The PDK used here is IHP SG13G2 with a modified .lib file: the timing, capacitance and power values were changed, while the .lef, .gds and wire RC files are unchanged. All results below are for the modified .lib, and differ from what the original PDK gives.

**config.mk**
```make
export PLATFORM = ihp-sg13g2
export DESIGN_NAME = cache_arbiter
export DESIGN_NICKNAME = d
export VERILOG_FILES = /design/src/rtl/cache_arbiter.sv
export SDC_FILE = /design/constraint.sdc
export NUM_CORES = 1
export LEC_CHECK = 0
export BUFFER_PORTS_ARGS = -buffer_cell sg13g2_buf_2
export CORE_AREA = 25 25 215 218
export CTS_CLUSTER_SIZE = 8
export DETAILED_ROUTE_END_ITERATION = 10
export DIE_AREA = 0 0 240 243
export LIB_FILES = /design/modified/sg13g2_stdcell_typ_1p20V_25C.lib
export PLACE_DENSITY_LB_ADDON = 0.12
export SETUP_SLACK_MARGIN = 0.4
export SYNTH_ARGS = -nofsm -noshare
export SYNTH_HDL_FRONTEND = slang
export SYNTH_SLANG_ARGS = --single-unit
```
**constraint.sdc**
```tcl
create_clock -name clk -period 1.3 [get_ports clk]
set_input_delay 0.13 -clock clk [delete_from_list [all_inputs] [get_ports clk]]
set_output_delay 0.13 -clock clk [all_outputs]
set_load 0.05 [all_outputs]
```
**src/rtl/cache_arbiter.sv**
```systemverilog
`default_nettype none
// ============================================================================
// Module      : cache_arbiter
// Description : Shares one physical-memory port between the I- and D-caches
//               with round-robin tie-breaking and a forced idle cycle.
// Revision    : 1.0 - initial release
// ============================================================================
module cache_arbiter (
    input  logic         clk,
    input  logic         rst_n,

    input  logic         i_pmem_read,
    input  logic [15:0]  i_pmem_address,
    output logic         i_pmem_resp,
    output logic [127:0] i_pmem_rdata,

    input  logic         d_pmem_read,
    input  logic         d_pmem_write,
    input  logic [15:0]  d_pmem_address,
    input  logic [127:0] d_pmem_wdata,
    output logic         d_pmem_resp,
    output logic [127:0] d_pmem_rdata,

    output logic         pmem_read,
    output logic         pmem_write,
    output logic [15:0]  pmem_address,
    output logic [127:0] pmem_wdata,
    input  logic         pmem_resp,
    input  logic [127:0] pmem_rdata
);

    localparam logic [1:0] c_IDLE    = 2'd0;
    localparam logic [1:0] c_SERVE_I = 2'd1;
    localparam logic [1:0] c_SERVE_D = 2'd2;

    localparam logic c_GRANT_I = 1'b0;
    localparam logic c_GRANT_D = 1'b1;

    logic [1:0] r_state;
    logic [1:0] w_next_state;
    logic       r_last_grant;
    logic       w_i_req;
    logic       w_d_req;

    assign w_i_req = i_pmem_read;
    assign w_d_req = d_pmem_read | d_pmem_write;

    // Ties go to whichever side was not served last.
    always_comb begin
        w_next_state = r_state;
        case (r_state)
            c_IDLE: begin
                if (w_i_req && w_d_req)
                    w_next_state = (r_last_grant == c_GRANT_I) ? c_SERVE_D : c_SERVE_I;
                else if (w_i_req)
                    w_next_state = c_SERVE_I;
                else if (w_d_req)
                    w_next_state = c_SERVE_D;
                else
                    w_next_state = c_IDLE;
            end
            c_SERVE_I, c_SERVE_D: begin
                if (pmem_resp)
                    w_next_state = c_IDLE;
            end
            default: w_next_state = c_IDLE;
        endcase
    end

    always_ff @(posedge clk or negedge rst_n) begin
        if (!rst_n) begin
            r_state      <= c_IDLE;
            r_last_grant <= c_GRANT_D;
        end else begin
            r_state <= w_next_state;
            if (r_state == c_IDLE && w_next_state == c_SERVE_I)
                r_last_grant <= c_GRANT_I;
            else if (r_state == c_IDLE && w_next_state == c_SERVE_D)
                r_last_grant <= c_GRANT_D;
        end
    end

    // Outputs decode straight from state so an async reset silences the bus at once.
    always_comb begin
        pmem_read    = 1'b0;
        pmem_write   = 1'b0;
        pmem_address = 16'h0000;
        pmem_wdata   = 128'h0;
        i_pmem_resp  = 1'b0;
        d_pmem_resp  = 1'b0;
        case (r_state)
            c_SERVE_I: begin
                pmem_read    = i_pmem_read;
                pmem_address = i_pmem_address;
                i_pmem_resp  = pmem_resp;
            end
            c_SERVE_D: begin
                pmem_read    = d_pmem_read & ~d_pmem_write;
                pmem_write   = d_pmem_write;
                pmem_address = d_pmem_address;
                pmem_wdata   = d_pmem_wdata;
                d_pmem_resp  = pmem_resp;
            end
            default: ;
        endcase
    end

    assign i_pmem_rdata = pmem_rdata;
    assign d_pmem_rdata = pmem_rdata;

endmodule
`default_nettype wire

```
**ihp-sg13g2_excerpts/config.mk**
```make
# From ihp-sg13g2/config.mk (excerpt)
# The design's config.mk overrides what is set with ?=.
export DONT_USE_CELLS += \
sg13g2_lgcp_1 \
sg13g2_sighold \
sg13g2_slgcp_1 \
sg13g2_dfrbp_2
export IO_PLACER_V ?= Metal2
export IO_PLACER_H ?= Metal3
export CORE_MARGIN ?= 17.5
export PLACE_DENSITY ?= 0.65
export MIN_ROUTING_LAYER    ?= Metal2
export MAX_ROUTING_LAYER    ?= Metal5
```
**ihp-sg13g2_excerpts/tech.lef**
```lef
# From ihp-sg13g2/lef/sg13g2_tech.lef (excerpt)
LAYER Metal1
  TYPE ROUTING ;
  DIRECTION HORIZONTAL ;
  PITCH 0.42 ;
  WIDTH 0.16 ;
END Metal1
LAYER Metal2
  TYPE ROUTING ;
  DIRECTION VERTICAL ;
  PITCH 0.48 ;
  WIDTH 0.20 ;
END Metal2
LAYER Metal3
  TYPE ROUTING ;
  DIRECTION HORIZONTAL ;
  PITCH 0.42 ;
  WIDTH 0.20 ;
END Metal3
LAYER Metal4
  TYPE ROUTING ;
  DIRECTION VERTICAL ;
  PITCH 0.48 ;
  WIDTH 0.20 ;
END Metal4
LAYER Metal5
  TYPE ROUTING ;
  DIRECTION HORIZONTAL ;
  PITCH 0.42 ;
  WIDTH 0.20 ;
END Metal5
# From ihp-sg13g2/lef/sg13g2_stdcell.lef (excerpt)
SITE CoreSite
  CLASS CORE ;
  SIZE 0.48 BY 3.78 ;
END CoreSite
```
**ihp-sg13g2_excerpts/setRC.tcl**
```tcl
# From ihp-sg13g2/setRC.tcl (excerpt)
# kohm/um and pF/um, for estimates until the routed wires are extracted.
set_layer_rc -layer Metal2 -resistance 2.53519E-03 -capacitance 1.69121E-04
set_layer_rc -layer Metal3 -resistance 1.54329E-03 -capacitance 1.82832E-04
set_layer_rc -layer Metal4 -resistance 6.31424E-04 -capacitance 1.66454E-04
set_layer_rc -layer Metal5 -resistance 6.84051E-04 -capacitance 8.57431E-05
set_wire_rc -signal -resistance 2.07259E-03 -capacitance 1.73072E-04
set_wire_rc -clock -resistance 2.48603E-03 -capacitance 1.44812E-04
```
**ihp-sg13g2_excerpts/modified/cells.lib**
```liberty
/* Modified .lib (not the original IHP SG13G2 values) */
/* An excerpt, not the whole library; the values are the modified ones that the flow read. It holds,
   for a selection of cell families, the type with the most total area after synthesis (run 1). It
   also covers part of the worst setup path after layout (run 1). Some of that path's arcs have
   their delay table, with only the index points near the path's slews and loads. Further tables are
   examples, with their first few index points only. Other cells, attributes and tables are omitted.
   */
/* /design/modified/sg13g2_stdcell_typ_1p20V_25C.lib (modified) */
library (sg13g2_stdcell_typ_1p20V_25C) {
  delay_model : table_lookup;
  capacitive_load_unit (1,pf);
  leakage_power_unit : "1pW";
  time_unit : "1ns";
  voltage_unit : "1V";
  nom_voltage : 1.2;
  power_lut_template (POWER_7x7ds1) {
    variable_1 : input_transition_time;
    variable_2 : total_output_net_capacitance;
  }
  lu_table_template (TIMING_DELAY_7x7ds1) {
    variable_1 : input_net_transition;
    variable_2 : total_output_net_capacitance;
  }
  cell (sg13g2_a22oi_1) {
    area : 10.8486;
    cell_leakage_power : 116.647;
    pin (Y) {
      direction : "output";
      function : "!((A1*A2)+(B1*B2))";
      timing () {
        related_pin : "A1";
        timing_sense : negative_unate;
        timing_type : combinational;
        cell_rise (TIMING_DELAY_7x7ds1) {
          index_1 ("0.0186, 0.0966");
          index_2 ("0.001, 0.0234");
          values ( \
            "0.037312, 0.128029", \
            "0.0565993, 0.151011" \
          );
        }
      }
      internal_power () {
        related_pin : "B2";
        rise_power (POWER_7x7ds1) {
          index_1 ("0.0186, 0.0966, 0.174");
          index_2 ("0.001, 0.0234, 0.039");
          values ( \
            "0.00197188, 0.00215808, 0.00214909", \
            "0.00177009, 0.00198577, 0.00203181", \
            "0.00181002, 0.00197098, 0.00196448" \
          );
        }
      }
    }
    pin (A1) {
      direction : "input";
      capacitance : 0.00263807;
    }
    pin (A2) {
      direction : "input";
      capacitance : 0.00263134;
    }
    pin (B1) {
      direction : "input";
      capacitance : 0.00258219;
    }
    pin (B2) {
      direction : "input";
      capacitance : 0.00256308;
    }
  }
  cell (sg13g2_and2_1) {
    area : 9.072;
    cell_leakage_power : 147.243;
    pin (X) {
      direction : "output";
      function : "(A*B)";
      timing () {
        related_pin : "A";
        timing_sense : positive_unate;
        timing_type : combinational;
        cell_rise (TIMING_DELAY_7x7ds1) {
          index_1 ("0.0186, 0.0966");
          index_2 ("0.001, 0.0234");
          values ( \
            "0.0822089, 0.167502", \
            "0.122124, 0.208624" \
          );
        }
      }
      internal_power () {
        related_pin : "B";
        rise_power (POWER_7x7ds1) {
          index_1 ("0.0186, 0.0966");
          index_2 ("0.001, 0.0234");
          values ( \
            "0.00834359, 0.00877333", \
            "0.00808036, 0.00846505" \
          );
        }
      }
    }
    pin (A) {
      direction : "input";
      capacitance : 0.0019832;
    }
    pin (B) {
      direction : "input";
      capacitance : 0.00197817;
    }
  }
  cell (sg13g2_buf_1) {
    area : 7.2576;
    cell_leakage_power : 69.4997;
    pin (X) {
      direction : "output";
      function : "A";
      internal_power () {
        related_pin : "A";
        rise_power (POWER_7x7ds1) {
          index_1 ("0.0186, 0.0966, 0.174");
          index_2 ("0.001, 0.0234");
          values ( \
            "0.00725731, 0.00777801", \
            "0.00691267, 0.00733947", \
            "0.00696092, 0.00727401" \
          );
        }
      }
    }
    pin (A) {
      direction : "input";
      capacitance : 0.0024671;
    }
  }
  cell (sg13g2_buf_16) {
    area : 45.36;
    pin (X) {
      direction : "output";
      function : "A";
      timing () {
        related_pin : "A";
        timing_sense : positive_unate;
        timing_type : combinational;
        cell_rise (TIMING_DELAY_7x7ds1) {
          index_1 ("0.0186, 0.0966");
          index_2 ("0.001, 0.3744, 0.624");
          values ( \
            "0.0464548, 0.107852, 0.144422", \
            "0.0776963, 0.140084, 0.176578" \
          );
        }
      }
    }
    pin (A) {
      direction : "input";
      capacitance : 0.0185844;
    }
  }
  cell (sg13g2_buf_8) {
    area : 23.5872;
    pin (X) {
      direction : "output";
      function : "A";
      timing () {
        related_pin : "A";
        timing_sense : positive_unate;
        timing_type : combinational;
        cell_rise (TIMING_DELAY_7x7ds1) {
          index_1 ("0.0186, 0.0966, 0.174");
          index_2 ("0.001, 0.1872");
          values ( \
            "0.0463724, 0.10683", \
            "0.0777532, 0.139187", \
            "0.0981691, 0.161232" \
          );
        }
      }
    }
    pin (A) {
      direction : "input";
      capacitance : 0.0093367;
    }
  }
  cell (sg13g2_dfrbpq_1) {
    area : 48.9888;
    cell_leakage_power : 408.413;
    pin (Q) {
      direction : "output";
      function : "IQ";
    }
    pin (CLK) {
      direction : "input";
      capacitance : 0.00285277;
    }
    pin (D) {
      direction : "input";
      capacitance : 0.00146221;
    }
    pin (RESET_B) {
      direction : "input";
      capacitance : 0.00523926;
    }
    ff (IQ,IQN) {
      clear : "RESET_B'";
      clocked_on : "CLK";
      next_state : "D";
    }
  }
  cell (sg13g2_dfrbpq_2) {
    area : 50.8032;
    pin (Q) {
      direction : "output";
      function : "IQ";
      timing () {
        related_pin : "CLK";
        timing_sense : non_unate;
        timing_type : rising_edge;
        cell_rise (TIMING_DELAY_7x7ds1) {
          index_1 ("0.0186, 0.0966, 0.174");
          index_2 ("0.001, 0.0468");
          values ( \
            "0.164129, 0.23446", \
            "0.200927, 0.271249", \
            "0.226101, 0.296407" \
          );
        }
      }
    }
    pin (CLK) {
      direction : "input";
      capacitance : 0.00286243;
    }
    pin (D) {
      direction : "input";
      capacitance : 0.00146598;
    }
    pin (RESET_B) {
      direction : "input";
      capacitance : 0.00528464;
    }
    ff (IQ,IQN) {
      clear : "RESET_B'";
      clocked_on : "CLK";
      next_state : "D";
    }
  }
  cell (sg13g2_inv_1) {
    area : 5.4432;
    cell_leakage_power : 76.8639;
    pin (Y) {
      direction : "output";
      function : "!(A)";
      timing () {
        related_pin : "A";
        timing_sense : negative_unate;
        timing_type : combinational;
        cell_rise (TIMING_DELAY_7x7ds1) {
          index_1 ("0.0186, 0.0966, 0.174");
          index_2 ("0.001, 0.0234, 0.039");
          values ( \
            "0.0213873, 0.0882928, 0.133262", \
            "0.0414267, 0.132474, 0.179236", \
            "0.0514377, 0.167471, 0.219686" \
          );
        }
      }
    }
    pin (A) {
      direction : "input";
      capacitance : 0.0028101;
    }
  }
  cell (sg13g2_nand2b_1) {
    area : 9.072;
    cell_leakage_power : 74.5984;
    pin (Y) {
      direction : "output";
      function : "!(!A_N*B)";
      timing () {
        related_pin : "A_N";
        timing_sense : positive_unate;
        timing_type : combinational;
        cell_rise (TIMING_DELAY_7x7ds1) {
          index_1 ("0.0186, 0.0966, 0.174");
          index_2 ("0.001, 0.0234");
          values ( \
            "0.0442764, 0.0999286", \
            "0.0726249, 0.128762", \
            "0.0905037, 0.147155" \
          );
        }
      }
    }
    pin (A_N) {
      direction : "input";
      capacitance : 0.00213007;
    }
    pin (B) {
      direction : "input";
      capacitance : 0.0028741;
    }
  }
  cell (sg13g2_nor2b_2) {
    area : 12.7008;
    cell_leakage_power : 192.747;
    pin (Y) {
      direction : "output";
      function : "!(A+!B_N)";
      timing () {
        related_pin : "B_N";
        timing_sense : positive_unate;
        timing_type : combinational;
        cell_rise (TIMING_DELAY_7x7ds1) {
          index_1 ("0.0186, 0.0966");
          index_2 ("0.001, 0.0468");
          values ( \
            "0.0526334, 0.143368", \
            "0.0781113, 0.168925" \
          );
        }
      }
    }
    pin (A) {
      direction : "input";
      capacitance : 0.00459404;
    }
    pin (B_N) {
      direction : "input";
      capacitance : 0.00217118;
    }
  }
  cell (sg13g2_o21ai_1) {
    area : 9.072;
    cell_leakage_power : 83.5824;
    pin (Y) {
      direction : "output";
      function : "!((A1+A2)*B1)";
      timing () {
        related_pin : "A1";
        timing_sense : negative_unate;
        timing_type : combinational;
        cell_rise (TIMING_DELAY_7x7ds1) {
          index_1 ("0.0186, 0.0966, 0.174");
          index_2 ("0.001, 0.0234, 0.039");
          values ( \
            "0.0534732, 0.178902, 0.264787", \
            "0.0762786, 0.204826, 0.290938", \
            "0.0911072, 0.227012, 0.313439" \
          );
        }
      }
    }
    pin (A1) {
      direction : "input";
      capacitance : 0.00279839;
    }
    pin (A2) {
      direction : "input";
      capacitance : 0.0027727;
    }
    pin (B1) {
      direction : "input";
      capacitance : 0.00266399;
    }
  }
  cell (sg13g2_or2_1) {
    area : 9.072;
    cell_leakage_power : 133.278;
    pin (X) {
      direction : "output";
      function : "(A+B)";
      timing () {
        related_pin : "A";
        timing_sense : positive_unate;
        timing_type : combinational;
        cell_rise (TIMING_DELAY_7x7ds1) {
          index_1 ("0.0186, 0.0966");
          index_2 ("0.001, 0.0234");
          values ( \
            "0.0682037, 0.148033", \
            "0.113172, 0.193634" \
          );
        }
      }
    }
    pin (A) {
      direction : "input";
      capacitance : 0.0021725;
    }
    pin (B) {
      direction : "input";
      capacitance : 0.00202147;
    }
  }
}
```
# results with the modified .lib
## Yosys cells after proc, flatten, opt, wreduce, memory -nomap -nowiden

Index checks and enable logic that the tools add are counted.
W data, S select, Z words.

- Bitwise operators: 3
- Muxes and demuxes: 14
- Eq/ne operators: 4
- Reduce and logical (&&, ||, !) cells: 6

Operators with widths:

| cell | count |
|---|---|
| $mux W128 | 1 |
| $pmux W16 S2 | 1 |
| $mux W2 | 5 |
| $mux W1 | 5 |
| $eq A2 B1 Y1 const B | 2 |
| $eq A2 B2 Y1 const B | 2 |
| $pmux W2 S2 | 1 |
| $logic_and A1 B1 Y1 | 3 |
| $logic_not A2 Y1 | 1 |
| $pmux W1 S2 | 1 |
| $reduce_bool A2 Y1 | 1 |
| $reduce_or A2 Y1 | 1 |
| $and A1 B1 Y1 | 1 |
| $not A1 Y1 | 1 |
| $or A1 B1 Y1 | 1 |

- Output and inout bits: 404
- Input port bits: 294
- Bits in registers: 3
- Word-level logic and storage cells: 29

## Longest topological paths before layout

Gate-level depths: netlist (run 1).

- Depth in word-level cells: 9
- Depth in mapped cells: 5
- Mapped depth without buffers: 3

## Least setup slack after synthesis (run 1)

Ideal clock, no wire load.

- Kind: reg2out
- From: reg r_state[1]
- To: out pmem_wdata[123]
- Slack: 0.430 ns
- Data required time: 1.170 ns
- Buffers on the path: 2
- Arrival time: 0.740 ns
- Cell stages (with the launch flop): 5
- Cell sequence: dfrbpq_1 -> nor2b_2 -> buf_8 -> buf_4 -> and2_1

- Longest elaborated chain between the ends: 2

RTL lines:

| what | line | RTL |
|---|---|---|
| start, declared | 39 | `logic [1:0] r_state;` |
| start signal, assigned | 72 | `r_state <= c_IDLE;` |
| start signal, assigned | 75 | `r_state <= w_next_state;` |
| $eq A2 B2 Y1 | 91 | `case (r_state)` |
| $mux W128 | 91 |  |
| end, declared | 27 | `output logic [127:0] pmem_wdata,` |

No other way between the ends.

## Final worst setup path (run 1)

- From: reg r_state[1]
- To: out pmem_wdata[29]

Same word-level chain as after synthesis.

## The excerpt's cells in the synthesized netlist (run 1)

Cells by type:

| library cell | count | total area (sq um) |
|---|---|---|
| buf_1 | 257 | 1865.2 |
| and2_1 | 131 | 1188.4 |
| a22oi_1 | 16 | 173.6 |
| dfrbpq_1 | 3 | 147.0 |
| inv_1 | 17 | 92.5 |
| buf_8 | 2 | 47.2 |
| nand2b_1 | 4 | 36.3 |
| o21ai_1 | 3 | 27.2 |
| nor2b_2 | 2 | 25.4 |
| or2_1 | 1 | 9.1 |
| types not in the excerpt (9) | 22 | 279.4 |
| all cells | 458 | 3891.3 |

## Worst setup path after layout (run 1), arc by arc

Extracted parasitics: loads include the wires, and delays are computed at the effective capacitance, not at the whole load.

- Kind: reg2out
- Clock arrival at the launching flip-flop: 0.0980 ns

Arc by arc:

| library cell | pins | transitions | input wire delay (ns) | input slew (ns) | load capacitance (pF) | cell delay (ns) | arrival at the output (ns) |
|---|---|---|---|---|---|---|---|
| dfrbpq_2 | CLK to Q | rise to rise | 0.0000 | 0.0153 | 0.0063 | 0.1707 | 0.2687 |
| nor2b_2 | B_N to Y | rise to rise | 0.0000 | 0.0278 | 0.0105 | 0.0744 | 0.3431 |
| buf_8 | A to X | rise to rise | 0.0001 | 0.0401 | 0.0558 | 0.0724 | 0.4156 |
| buf_16 | A to X | rise to rise | 0.0015 | 0.0336 | 0.0573 | 0.0612 | 0.4782 |
| buf_16 | A to X | rise to rise | 0.0021 | 0.0233 | 0.0277 | 0.0527 | 0.5330 |
| buf_16 | A to X | rise to rise | 0.0004 | 0.0174 | 0.0314 | 0.0509 | 0.5843 |
| buf_16 | A to X | rise to rise | 0.0004 | 0.0178 | 0.0332 | 0.0513 | 0.6360 |
| and2_1 | A to X | rise to rise | 0.0009 | 0.0182 | 0.0122 | 0.1246 | 0.7614 |
| buf_8 | A to X | rise to rise | 0.0002 | 0.0748 | 0.0543 | 0.0860 | 0.8476 |

- Arrival time: 0.8487 ns
- Data required time: 1.1700 ns
- Slack: 0.3213 ns

# results with the modified .lib
==> impl_results.md, run 1 <==
- Status: finished, final reports clean
- Synth area leader: buf_1
- Most frequent cells in the layout: buf_2 (178), buf_8 (147), and2_1 (90), and2_2 (41), buf_4 (18)
- Pwr Density: approximately 1200 nW/um^2
- Non-filler cells, final: roughly 540
- Share of Yosys cell area claimed by the top area cell type: a little under half
- Root buf cell: buf_8
- Clock period minus worst slack: slightly below 1 ns
- Peak supply drop: approximately 13 mV
- Htree depth: 1
- Share of the yosys chip area belonging to registers: approximately 3.8%
- Largest net degree at the start of global routing: 9
- Core area: 35,700 um^2
- R2R Path End: r_state[1]
- Area Growth Syn to Fin: 92.0%
- Share of cells above drive strength 1: 72.9%
- Hold Buf Count CTS: 0
- Nets: around 830
- Clock tree buffer depth: 2
- Mux share of post-synthesis cell area: 0%
- Simple-gate share of the synthesized area: 33.9%
- Num CTS Buffers: 3
- DRT antenna net count: 0
- Worst-Skew Late Latency: 0.10 ns
- Initial antenna violation count: 0
- Layer with the highest usage: Metal2
- Max-slew violation count: 0
- DR vias/cell: between 5 and 6
- Setup TNS Final: 0 ns
- Post-synthesis register bit count: 3
- Final HPWL DP: about 23,000 um
- Clock skew: around 0.00013 ns
- Global-route wire length before repair: around 32,000 um
- R2r setup slk: about 0.73 ns
- Hold Crit Class: input pin to flop
- FF-to-FF path depth: 4
- Clock sink count: 3
- DR WL/cell: between 40 and 50 um
- Critical Path RT: between 1 and 1.5 ns
- Total gr overflow: 0
- CP max FO: 8
- Cells along the critical path: nor2b_2 > buf_8 > buf_16 > buf_16 > buf_16 > buf_16 > and2_1 > buf_8
- Via Count: ~2.7k
- Vias in the first global route: between 3k and 4k
- DRC: 0
- Cell area after synthesis: around 4000 um^2
- Routing usage on Metal3: approximately 8.8%
- Slowest CP cell: dfrbpq_2
- Syn nets: roughly 750
- Die width: about 240 um
- Max-slew headroom: between 90 and 100%
- Post-synth cell types: 19
- Critical path endpoint category: output pin
- Xor/xnor share of the synthesized area: 0%
- RSZ-0062 raised after global routing: true
- Top cells by area, synth: buf_1 (48%), and2_1 (31%), buf_4 (4.8%)
- Max-fanout violation count: 0
- Gr usage total: 5.33%
- Worst hold start: pmem_resp
- Largest family of logic cells by synthesized area: buffers and inverters
- GR Util Metal2: about an eighth
- Critical setup path kind: flop to output pin
- Largest stage delay, worst path: ~0.17 ns
- Boundary Pins: 698
- Number of cell rows: 50
- DP Cell Count: around 530
- Fill count: 2,559
- 1st-iter DRT viols: 123
- Final setup viols: 0
- Synthesized instance count: approximately 460
- RR Startpoint: r_state[0]
- Min-Delay Path Depth: 2
- FMAX: roughly 1.0 GHz
- Syn Area/Cell: between 8 and 9 um^2
- TritonCTS clock tree: built
- Die Y: 243 um
- Metal4 GRT Util: less than 1%
- Port Buffers: 313
- Most common cell after layout, fill and taps aside: buf_2
- Max Cap Viol: 0
- Worst hold endpoint: r_state[1]
- Critical path launch point type: flop
- Compound-Gate Fraction of Synth Area: about 5.7%
- DIE AREA: between 50,000 and 60,000 um^2
- CP arrival: ~0.85 ns
- Initial core utilization: 10.9%
- Gpl congestion: 0.619
- Tcrit/Tclk final: between 70 and 80%
- Clock slew at reported path FFs: about 0.02 ns
- Tap Cells: 0
- DRT Pass-1 Iters: 4
- Ys Warns: 1
- Final Hold Vio Count: 0
- CP most frequent cell: buf_16
- Antenna cell count: 0
- Slew @ Worst Pin: 0.112 ns
- Lkg Pwr: approximately 1300 nW
- Final wirelength: 25,100 um
synthesized netlist by cell type, drive strengths merged:
library cell and number:
buf 273, and2 131, inv 17, a22oi 16
nand2b 4, dfrbpq 3, o21ai 3, nand3b 2
nor2b 2, a21o 1, a21oi 1, nand2 1
nand3 1, nor2 1, nor4 1, or2 1
state kept, by name, indices dropped and copies added (netlist names):
| register | flops |
|---|---|
| r_state | 2 |
| r_last_grant | 1 |
worst max-delay path: cells and delay by family (launching register included):
| kind | cells | cell delay [ns] |
|---|---|---|
| buf+inv | 6 | 0.37 |
| simple gates | 2 | 0.19 |
| flops | 1 | 0.17 |
area by class of cell:
cell class                 count  area (um^2)  share of cell area (%)
inverter                      17         92.5                    1.24
sequential                     3          151                    2.02
clock buffer                   4         79.8                    1.07
multi-input combinational    165         1620                    21.6
timing repair buffer         350         5530                    74.0
where the power goes:
part	total (mW)	switching (mW)	internal, mW
Combinational	8.32	3.78	4.54
Sequential	0.142	0.0148	0.127
Clock	0.283	0.0487	0.233
cell families (layout without fill, tap and decap cells):
logic type	after synthesis	count (layout)
AOI/OAI and AO/OA	21	21
buffers and inverters	290	371
DFF	3	3
and+or+nand+nor	144	144
through the flow:
| step | power (mW) | hold WS (ns) | setup slack (ns) | instance area (um^2) | util (%) |
|---|---|---|---|---|---|
| floorplan | 4.45 | 0.201 | 0.430 | 3890 | - |
| global placement | 5.29 | 0.260 | 0.0692 | 4830 | 13.5 |
| detailed placement | 5.28 | 0.260 | 0.0397 | 4840 | 13.5 |
| CTS | 8.56 | 0.175 | 0.299 | 7260 | 20.3 |
| global route | 9.10 | 0.183 | 0.268 | 7470 | 20.9 |
| finish | 8.74 | 0.178 | 0.321 | 7470 | 20.9 |
repair_timing:
| action | CTS | global route |
|---|---|---|
| gates resized for setup | 328 | 44 |
| endpoints found under the setup margin | 146 | 141 |
| setup buffers | 9 | 1 |
| pin swaps | 104 | 16 |
per-layer routing:
layer / vias up / wire (um)
Metal4: 0 / 497
Metal2: 1329 / 13300
Metal1: 1296 / -
Metal3: 111 / 11300
Metal5: - / 0
how the worst max path moves through the flow:
stage | startpoint | cells past startpoint | slack (ns) | end
2_1_floorplan | r_state[1] | 4 | 0.43 | pmem_wdata[123]
3_3_place_gp | r_state[1] | 6 | 0.07 | pmem_wdata[34]
3_5_place_dp | r_state[1] | 7 | 0.04 | pmem_wdata[32]
4_1_cts | r_state[1] | 8 | 0.30 | pmem_wdata[32]
5_1_grt | r_state[1] | 8 | 0.27 | pmem_wdata[29]
6_report | r_state[1] | 8 | 0.32 | pmem_wdata[29]
Power figures use the tool's default switching activity.
==> run 2, diff against run 1 <==
==> constraint.sdc (replaced) <==
create_clock -name clk -period 0.9 [get_ports clk]
set_input_delay 0.09 -clock clk [delete_from_list [all_inputs] [get_ports clk]]
set_output_delay 0.09 -clock clk [all_outputs]
set_load 0.05 [all_outputs]
# results with the modified .lib
==> run 2 against run 1 <==
  * The run now ends with setup timing unresolved
  * Total power increased by 73%
  * Largest cell class unchanged
  * Sequential share of layout area decreased by 0.26 points
  * Sequential power increased by 44%
  * Combinational power increased by 74%
==> impl_results.md, run 2 (synthesized netlist as in run 1, its figures left out) <==
- Max reg flops: 2
- RSZ-0062 raised after global routing: true
- Status: finished, violations left
- Max-slew headroom: between 90% and 100%
- Clock period minus worst slack: a little over 0.9 ns
- Htree depth: 1
- Max-slew violation count: 0
- Pwr Density: about 1800 nW/um^2
- Placed Area: ~5400 um^2
- Gpl congestion: approximately 0.64
- Vias in the first global route: around 3.2k
- Fin util: 24.0%
- NetSw: about 5.9 mW
- Hold Crit Class: input pin to asynchronous set/reset pin
- Reg power frac: ~1.4%
- Global-route wire length before repair: ~32,000 um
- DR WL/cell: roughly 44 um
- Clock slew at reported path FFs: about 0.020 ns
- Final setup viols: 4
- Lkg Pwr: between 1000 and 1500 nW
- Gr usage total: approximately 5.2%
- Total gr overflow: 0
- Max-fanout violation count: 0
- Die Y: about 240 um
- Antenna cell count: 0
- Most common cell after layout, fill and taps aside: buf_2
- Port Buffers: between 300 and 400
- Share of cells above drive strength 1: between 90 and 100%
- Top flop regs: r_state (2), r_last_grant (1)
- Die width: 240 um
- Clock Power Share: under 10%
- CP arrival: ~0.81 ns
- Root buf cell: buf_8
- Tap Cells: 0
- 1st-iter DRT viols: 95
- Top Metal Used: Metal4
- Nets: about 850
- Sw Share: around 39%
- DRT Pass-1 Iters: 4
- Fin area: ~8600 um^2
- Setup TNS Final: -0.0120 ns
- Clock sink count: 3
- Critical Path RT: 0.81 ns
- Critical path endpoint category: output pin
- Max Cap Viol: 0
- Slew @ Worst Pin: 0.119 ns
- Initial antenna violation count: 0
- Combinational share of power: between 90 and 100%
- Core area: between 30,000 and 40,000 um^2
- Metal2 Wirelength: around 12,000 um
- Register name with the most flops: r_state
- Final Hold Vio Count: 0
- Critical path launch point type: flop
- Peak supply drop: approximately 29 mV
- CP max FO: 6
- Number of cell rows: 50
- Pint: about 9.2 mW
- TritonCTS clock tree: built
- Clock tree buffer depth: 2
- Pre-CTS setup slack: -0.0194 ns
- DR vias/cell: about 5.1
- Tcrit/Tclk final: 101%
- Clock skew: around 0.00041 ns
- Final wirelength: about 24,000 um
- Boundary Pins: 698
- Setup slack after layout: -0.00466 ns
- Initial core utilization: 10.9%
- Worst-Skew Late Latency: 0.10 ns
- Metal3 Wirelength: ~11,000 um
- Largest net degree at the start of global routing: 9
- DR WL Metal4: between 1500 and 2000 um
- FMAX: between 1 and 1.5 GHz
- Num CTS Buffers: 3
- Final hold slack: 0.160 ns
- Failing checks: setup timing
- Final HPWL DP: approximately 21,000 um
- DRC: 0
- DIE AREA: 58,300 um^2
- Fill count: around 2.5k
- Most frequent cells in the layout: buf_2 (172), buf_8 (169), and2_2 (131), buf_16 (19)
- Via Count: about 2.8k
- DRT antenna net count: 0
- Critical setup path kind: flop to output pin
- Area Growth Syn to Fin: 120%
## run 2: cell count changes in the layout (fill, tap and decap cells not counted)
cell	change
and2_1	-90
and2_2	+90
buf_1	-1
buf_16	+14
buf_2	-6
buf_4	-17
buf_8	+22
inv_1	-16
inv_4	+16
nor2_1	-1
nor2_2	+1
## run 2: per-layer routing
layer / GRT usage, % / up-vias
Metal1: - / 1326
Metal2: 11.3 / 1269
Metal3: 8.50 / 188
Metal4: 1.43 / 0
Metal5: 0 / -
## run 2: power by group through the flow
| stage | sequential [mW] | clock (mW) | combinational, mW |
|---|---|---|---|
| 4_1_cts | 0.206 | 0.406 | 13.2 |
| 2_1_floorplan | 0.222 | 0 | 6.90 |
| 3_3_place_gp | 0.208 | 0 | 8.35 |
| 6_report | 0.205 | 0.402 | 14.5 |
| 3_5_place_dp | 0.209 | 0 | 8.31 |
| 5_1_grt | 0.210 | 0.422 | 15.0 |
## run 2: critical path, cell delays in order (launching register included)
cell and delay (ns):
dfrbpq_2 0.17, nor2b_2 0.11, buf_8 0.10, buf_16 0.07
buf_16 0.05, and2_2 0.13, buf_8 0.08
## run 2: final cells by class
cell class              count  area [um^2]  share of cell area (%)
flip-flops and latches      3          151                    1.76
inverters                  17          180                    2.10
clock buffers               4         79.8                   0.931
multi-input cells         165         1780                    20.8
repair buffers            362         6380                    74.4
## run 2: final timing paths
| kind | start | endpoint | slack (ns) | cells past startpoint |
|---|---|---|---|---|
| worst min register to register | r_last_grant | r_last_grant | 0.29 | 1 |
| max in group asynchronous | rst_n | r_last_grant | 0.72 | 1 |
| worst min-delay path | rst_n | r_state[1] | 0.16 | 1 |
| min in group clk | pmem_resp | r_state[1] | 0.16 | 2 |
| worst max-delay path | r_state[1] | pmem_wdata[17] | -0.005 | 6 |
| worst max register to register | r_state[0] | r_state[1] | 0.31 | 4 |
## run 2: timing repair
| item | 4_1_cts | 5_1_grt |
|---|---|---|
| pin swaps | 16 | 21 |
| resized for setup | 325 | 35 |
| setup endpoints to repair | 151 | 151 |
| setup buffers | 4 | 10 |
| hold buffers | 0 | 0 |
## run 2: stage by stage
step	cells	power (mW)
2_1_floorplan	458	7.13
3_3_place_gp	532	8.56
3_5_place_dp	533	8.52
4_1_cts	541	13.8
5_1_grt	551	15.6
6_report	551	15.1
==> run 3, diff against run 2 <==
--- a/config.mk
+++ b/config.mk
@@ -6,13 +6,15 @@
 export NUM_CORES = 1
 export LEC_CHECK = 0
 export BUFFER_PORTS_ARGS = -buffer_cell sg13g2_buf_2
-export CORE_AREA = 25 25 215 218
+export CELL_PAD_IN_SITES_DETAIL_PLACEMENT = 0
+export CELL_PAD_IN_SITES_GLOBAL_PLACEMENT = 1
+export CORE_MARGIN = 25
+export CORE_UTILIZATION = 10
 export CTS_CLUSTER_SIZE = 8
 export DETAILED_ROUTE_END_ITERATION = 10
-export DIE_AREA = 0 0 240 243
 export LIB_FILES = /design/modified/sg13g2_stdcell_typ_1p20V_25C.lib
 export PLACE_DENSITY_LB_ADDON = 0.12
-export SETUP_SLACK_MARGIN = 0.4
+export SETUP_SLACK_MARGIN = 0.05
 export SYNTH_ARGS = -nofsm -noshare
 export SYNTH_HDL_FRONTEND = slang
 export SYNTH_SLANG_ARGS = --single-unit
==> constraint.sdc (replaced) <==
create_clock -name clk -period 0.9 [get_ports clk]
set_input_delay 0.045 -clock clk [delete_from_list [all_inputs] [get_ports clk]]
set_output_delay 0.045 -clock clk [all_outputs]
set_load 0.05 [all_outputs]
# results with the modified .lib
==> run 3 against run 2 <==
  * The flow still finishes with violations (setup timing)
  * Critical path depth is 1 higher
  * Largest cell class unchanged
  * Worst setup slack worse by 0.0051 ns
  * Total power down 11%
  * Largest power group unchanged
  * Die area up 4.8%
==> impl_results.md, run 3 (synthesized netlist as in run 1, its figures left out) <==
- Register name with the most flops: r_state
- Top flop regs: r_state (2), r_last_grant (1)
- Metal2 Wirelength: approximately 11,000 um
- CP arrival: between 0.8 and 0.9 ns
- Die Y: 247 um
- CP max FO: 7
- Placed Area: approximately 5000 um^2
- Tap Cells: 0
- Status: finished, violations left
- Boundary Pins: approximately 700
- FMAX: about 1.1 GHz
- Initial core utilization: between 10% and 20%
- Clock sink count: 3
- Port Buffers: 313
- Final Hold Vio Count: 0
- RSZ-0062 raised after global routing: true
- DR WL/cell: 43.5 um
- Via Count: 2,681
- Die width: ~250 um
- Clock skew: about 0.0008 ns
- Critical path endpoint category: output pin
- RR Startpoint: r_state[1]
- Worst-Skew Late Latency: about 0.10 ns
- Clock period minus worst slack: 0.910 ns
- Pre-CTS setup slack: -0.135 ns
- Area Growth Syn to Fin: 99.8%
- FF-to-FF path depth: 5
- Largest net degree at the start of global routing: 9
- Gr usage total: about 4.7%
- Final setup viols: 1
- Lkg Pwr: ~1400 nW
- DR WL Metal4: approximately 200 um
- Worst setup path endpoint: pmem_wdata[15]
- Core area: ~38,000 um^2
- Metal3 Wirelength: between 10,000 and 15,000 um
- Antenna cell count: 0
- Most common cell after layout, fill and taps aside: buf_2
- Max reg flops: 2
- Clock tree buffer depth: 2
- Hold Crit Class: input pin to output pin
- Worst setup path start: r_state[1]
- Number of cell rows: approximately 50
- Hold Buf Count CTS: 0
- Fin area: ~7800 um^2
- Tcrit/Tclk final: 101%
- Max Cap Viol: 0
- DIE AREA: just over 60,000 um^2
- DRT antenna net count: 0
- Max-fanout violation count: 0
- Failing checks: setup timing
- Pwr Density: about 1700 nW/um^2
- Setup slack after layout: -0.00972 ns
- Critical path launch point type: flop
- 1st-iter DRT viols: 87
- TritonCTS clock tree: built
- Vias in the first global route: between 2k and 3k
- Num CTS Buffers: 3
- Gpl congestion: ~0.63
- Max-slew violation count: 0
- Initial antenna violation count: 0
- Critical Path RT: around 0.85 ns
- Final HPWL DP: ~21,000 um
- DRT Pass-1 Iters: 4
- Global-route wire length before repair: around 30,000 um
- Peak supply drop: about 19 mV
- Setup TNS Final: -0.00972 ns
- Nets: roughly 840
- Slew @ Worst Pin: approximately 0.11 ns
- DR vias/cell: ~4.9
- Root buf cell: buf_8
- DRC: 0
- Final wirelength: 23,600 um
- Max-slew headroom: 95.8%
- R2R Path End: r_last_grant
- Total gr overflow: 0
- Most frequent cells in the layout: buf_2 (173), buf_8 (144), and2_1 (104), and2_2 (27), buf_4 (23)
- R2r setup slk: between 0.3 and 0.4 ns
- Critical setup path kind: flop to output pin
- Clock slew at reported path FFs: ~0.02 ns
- Htree depth: 1
- Share of cells above drive strength 1: a little under three quarters
==> run 3: cell count changes in the layout (fill, tap and decap cells not counted), sizes merged <==
| cell | previous run | this run |
|---|---|---|
| buf | 366 | 359 |
==> run 3: area by class of cell <==
class / count / area, um^2
multi-input combinational: 165 / 1590
clock buffer: 4 / 79.8
inverter: 17 / 102
sequential: 3 / 149
fill: 2719 / 30200
timing repair buffer: 355 / 5850
==> run 3: worst min-delay path by stage <==
stage	slack, ns	start	depth (start not counted)	endpoint
final	0.09	pmem_rdata[80]	0	i_pmem_rdata[80]
after global routing	0.09	pmem_rdata[93]	0	d_pmem_rdata[93]
after CTS	0.09	pmem_rdata[14]	0	d_pmem_rdata[14]
after detailed placement	0.09	pmem_rdata[14]	0	d_pmem_rdata[14]
after global placement	0.09	pmem_rdata[14]	0	d_pmem_rdata[14]
after floorplan	0.12	pmem_resp	1	r_state[1]
==> run 3: per-layer routing <==
layer	share of wire (%)	vias to the layer above	GRT usage (%)
Metal4	0.86	0	0.239
Metal2	48	1336	9.93
Metal3	51	40	8.67
Metal1	-	1305	-
Metal5	0	-	0
==> run 3: what timing repair did <==
action	CTS	global route
gates resized for setup	278	99
pin swaps	82	36
hold endpoints to repair	0	0
setup buffers	4	2
endpoints found under the setup margin	138	144
==> run 3: worst max-delay path: stages (launching register included) <==
cell and delay [ns]:
dfrbpq_1 0.17, nor2b_2 0.11, buf_8 0.08, buf_16 0.06, buf_8 0.06, buf_8 0.06, and2_1 0.14, buf_8 0.09
==> run 3: stage by stage <==
stage / instances / hold slack, ns / util [%] / total power [mW]
2_1_floorplan: 458 / 0.116 / - / 6.42
3_3_place_gp: 532 / 0.0903 / 13.0 / 7.81
3_5_place_dp: 534 / 0.0903 / 13.0 / 7.77
4_1_cts: 542 / 0.0903 / 18.6 / 12.0
5_1_grt: 544 / 0.0905 / 20.5 / 13.9
6_report: 544 / 0.0901 / 20.5 / 13.4
==> run 3: power by group <==
part           switching [mW]  internal (mW)
combinational            5.52           7.28
sequential             0.0306          0.181
clock                  0.0648          0.336
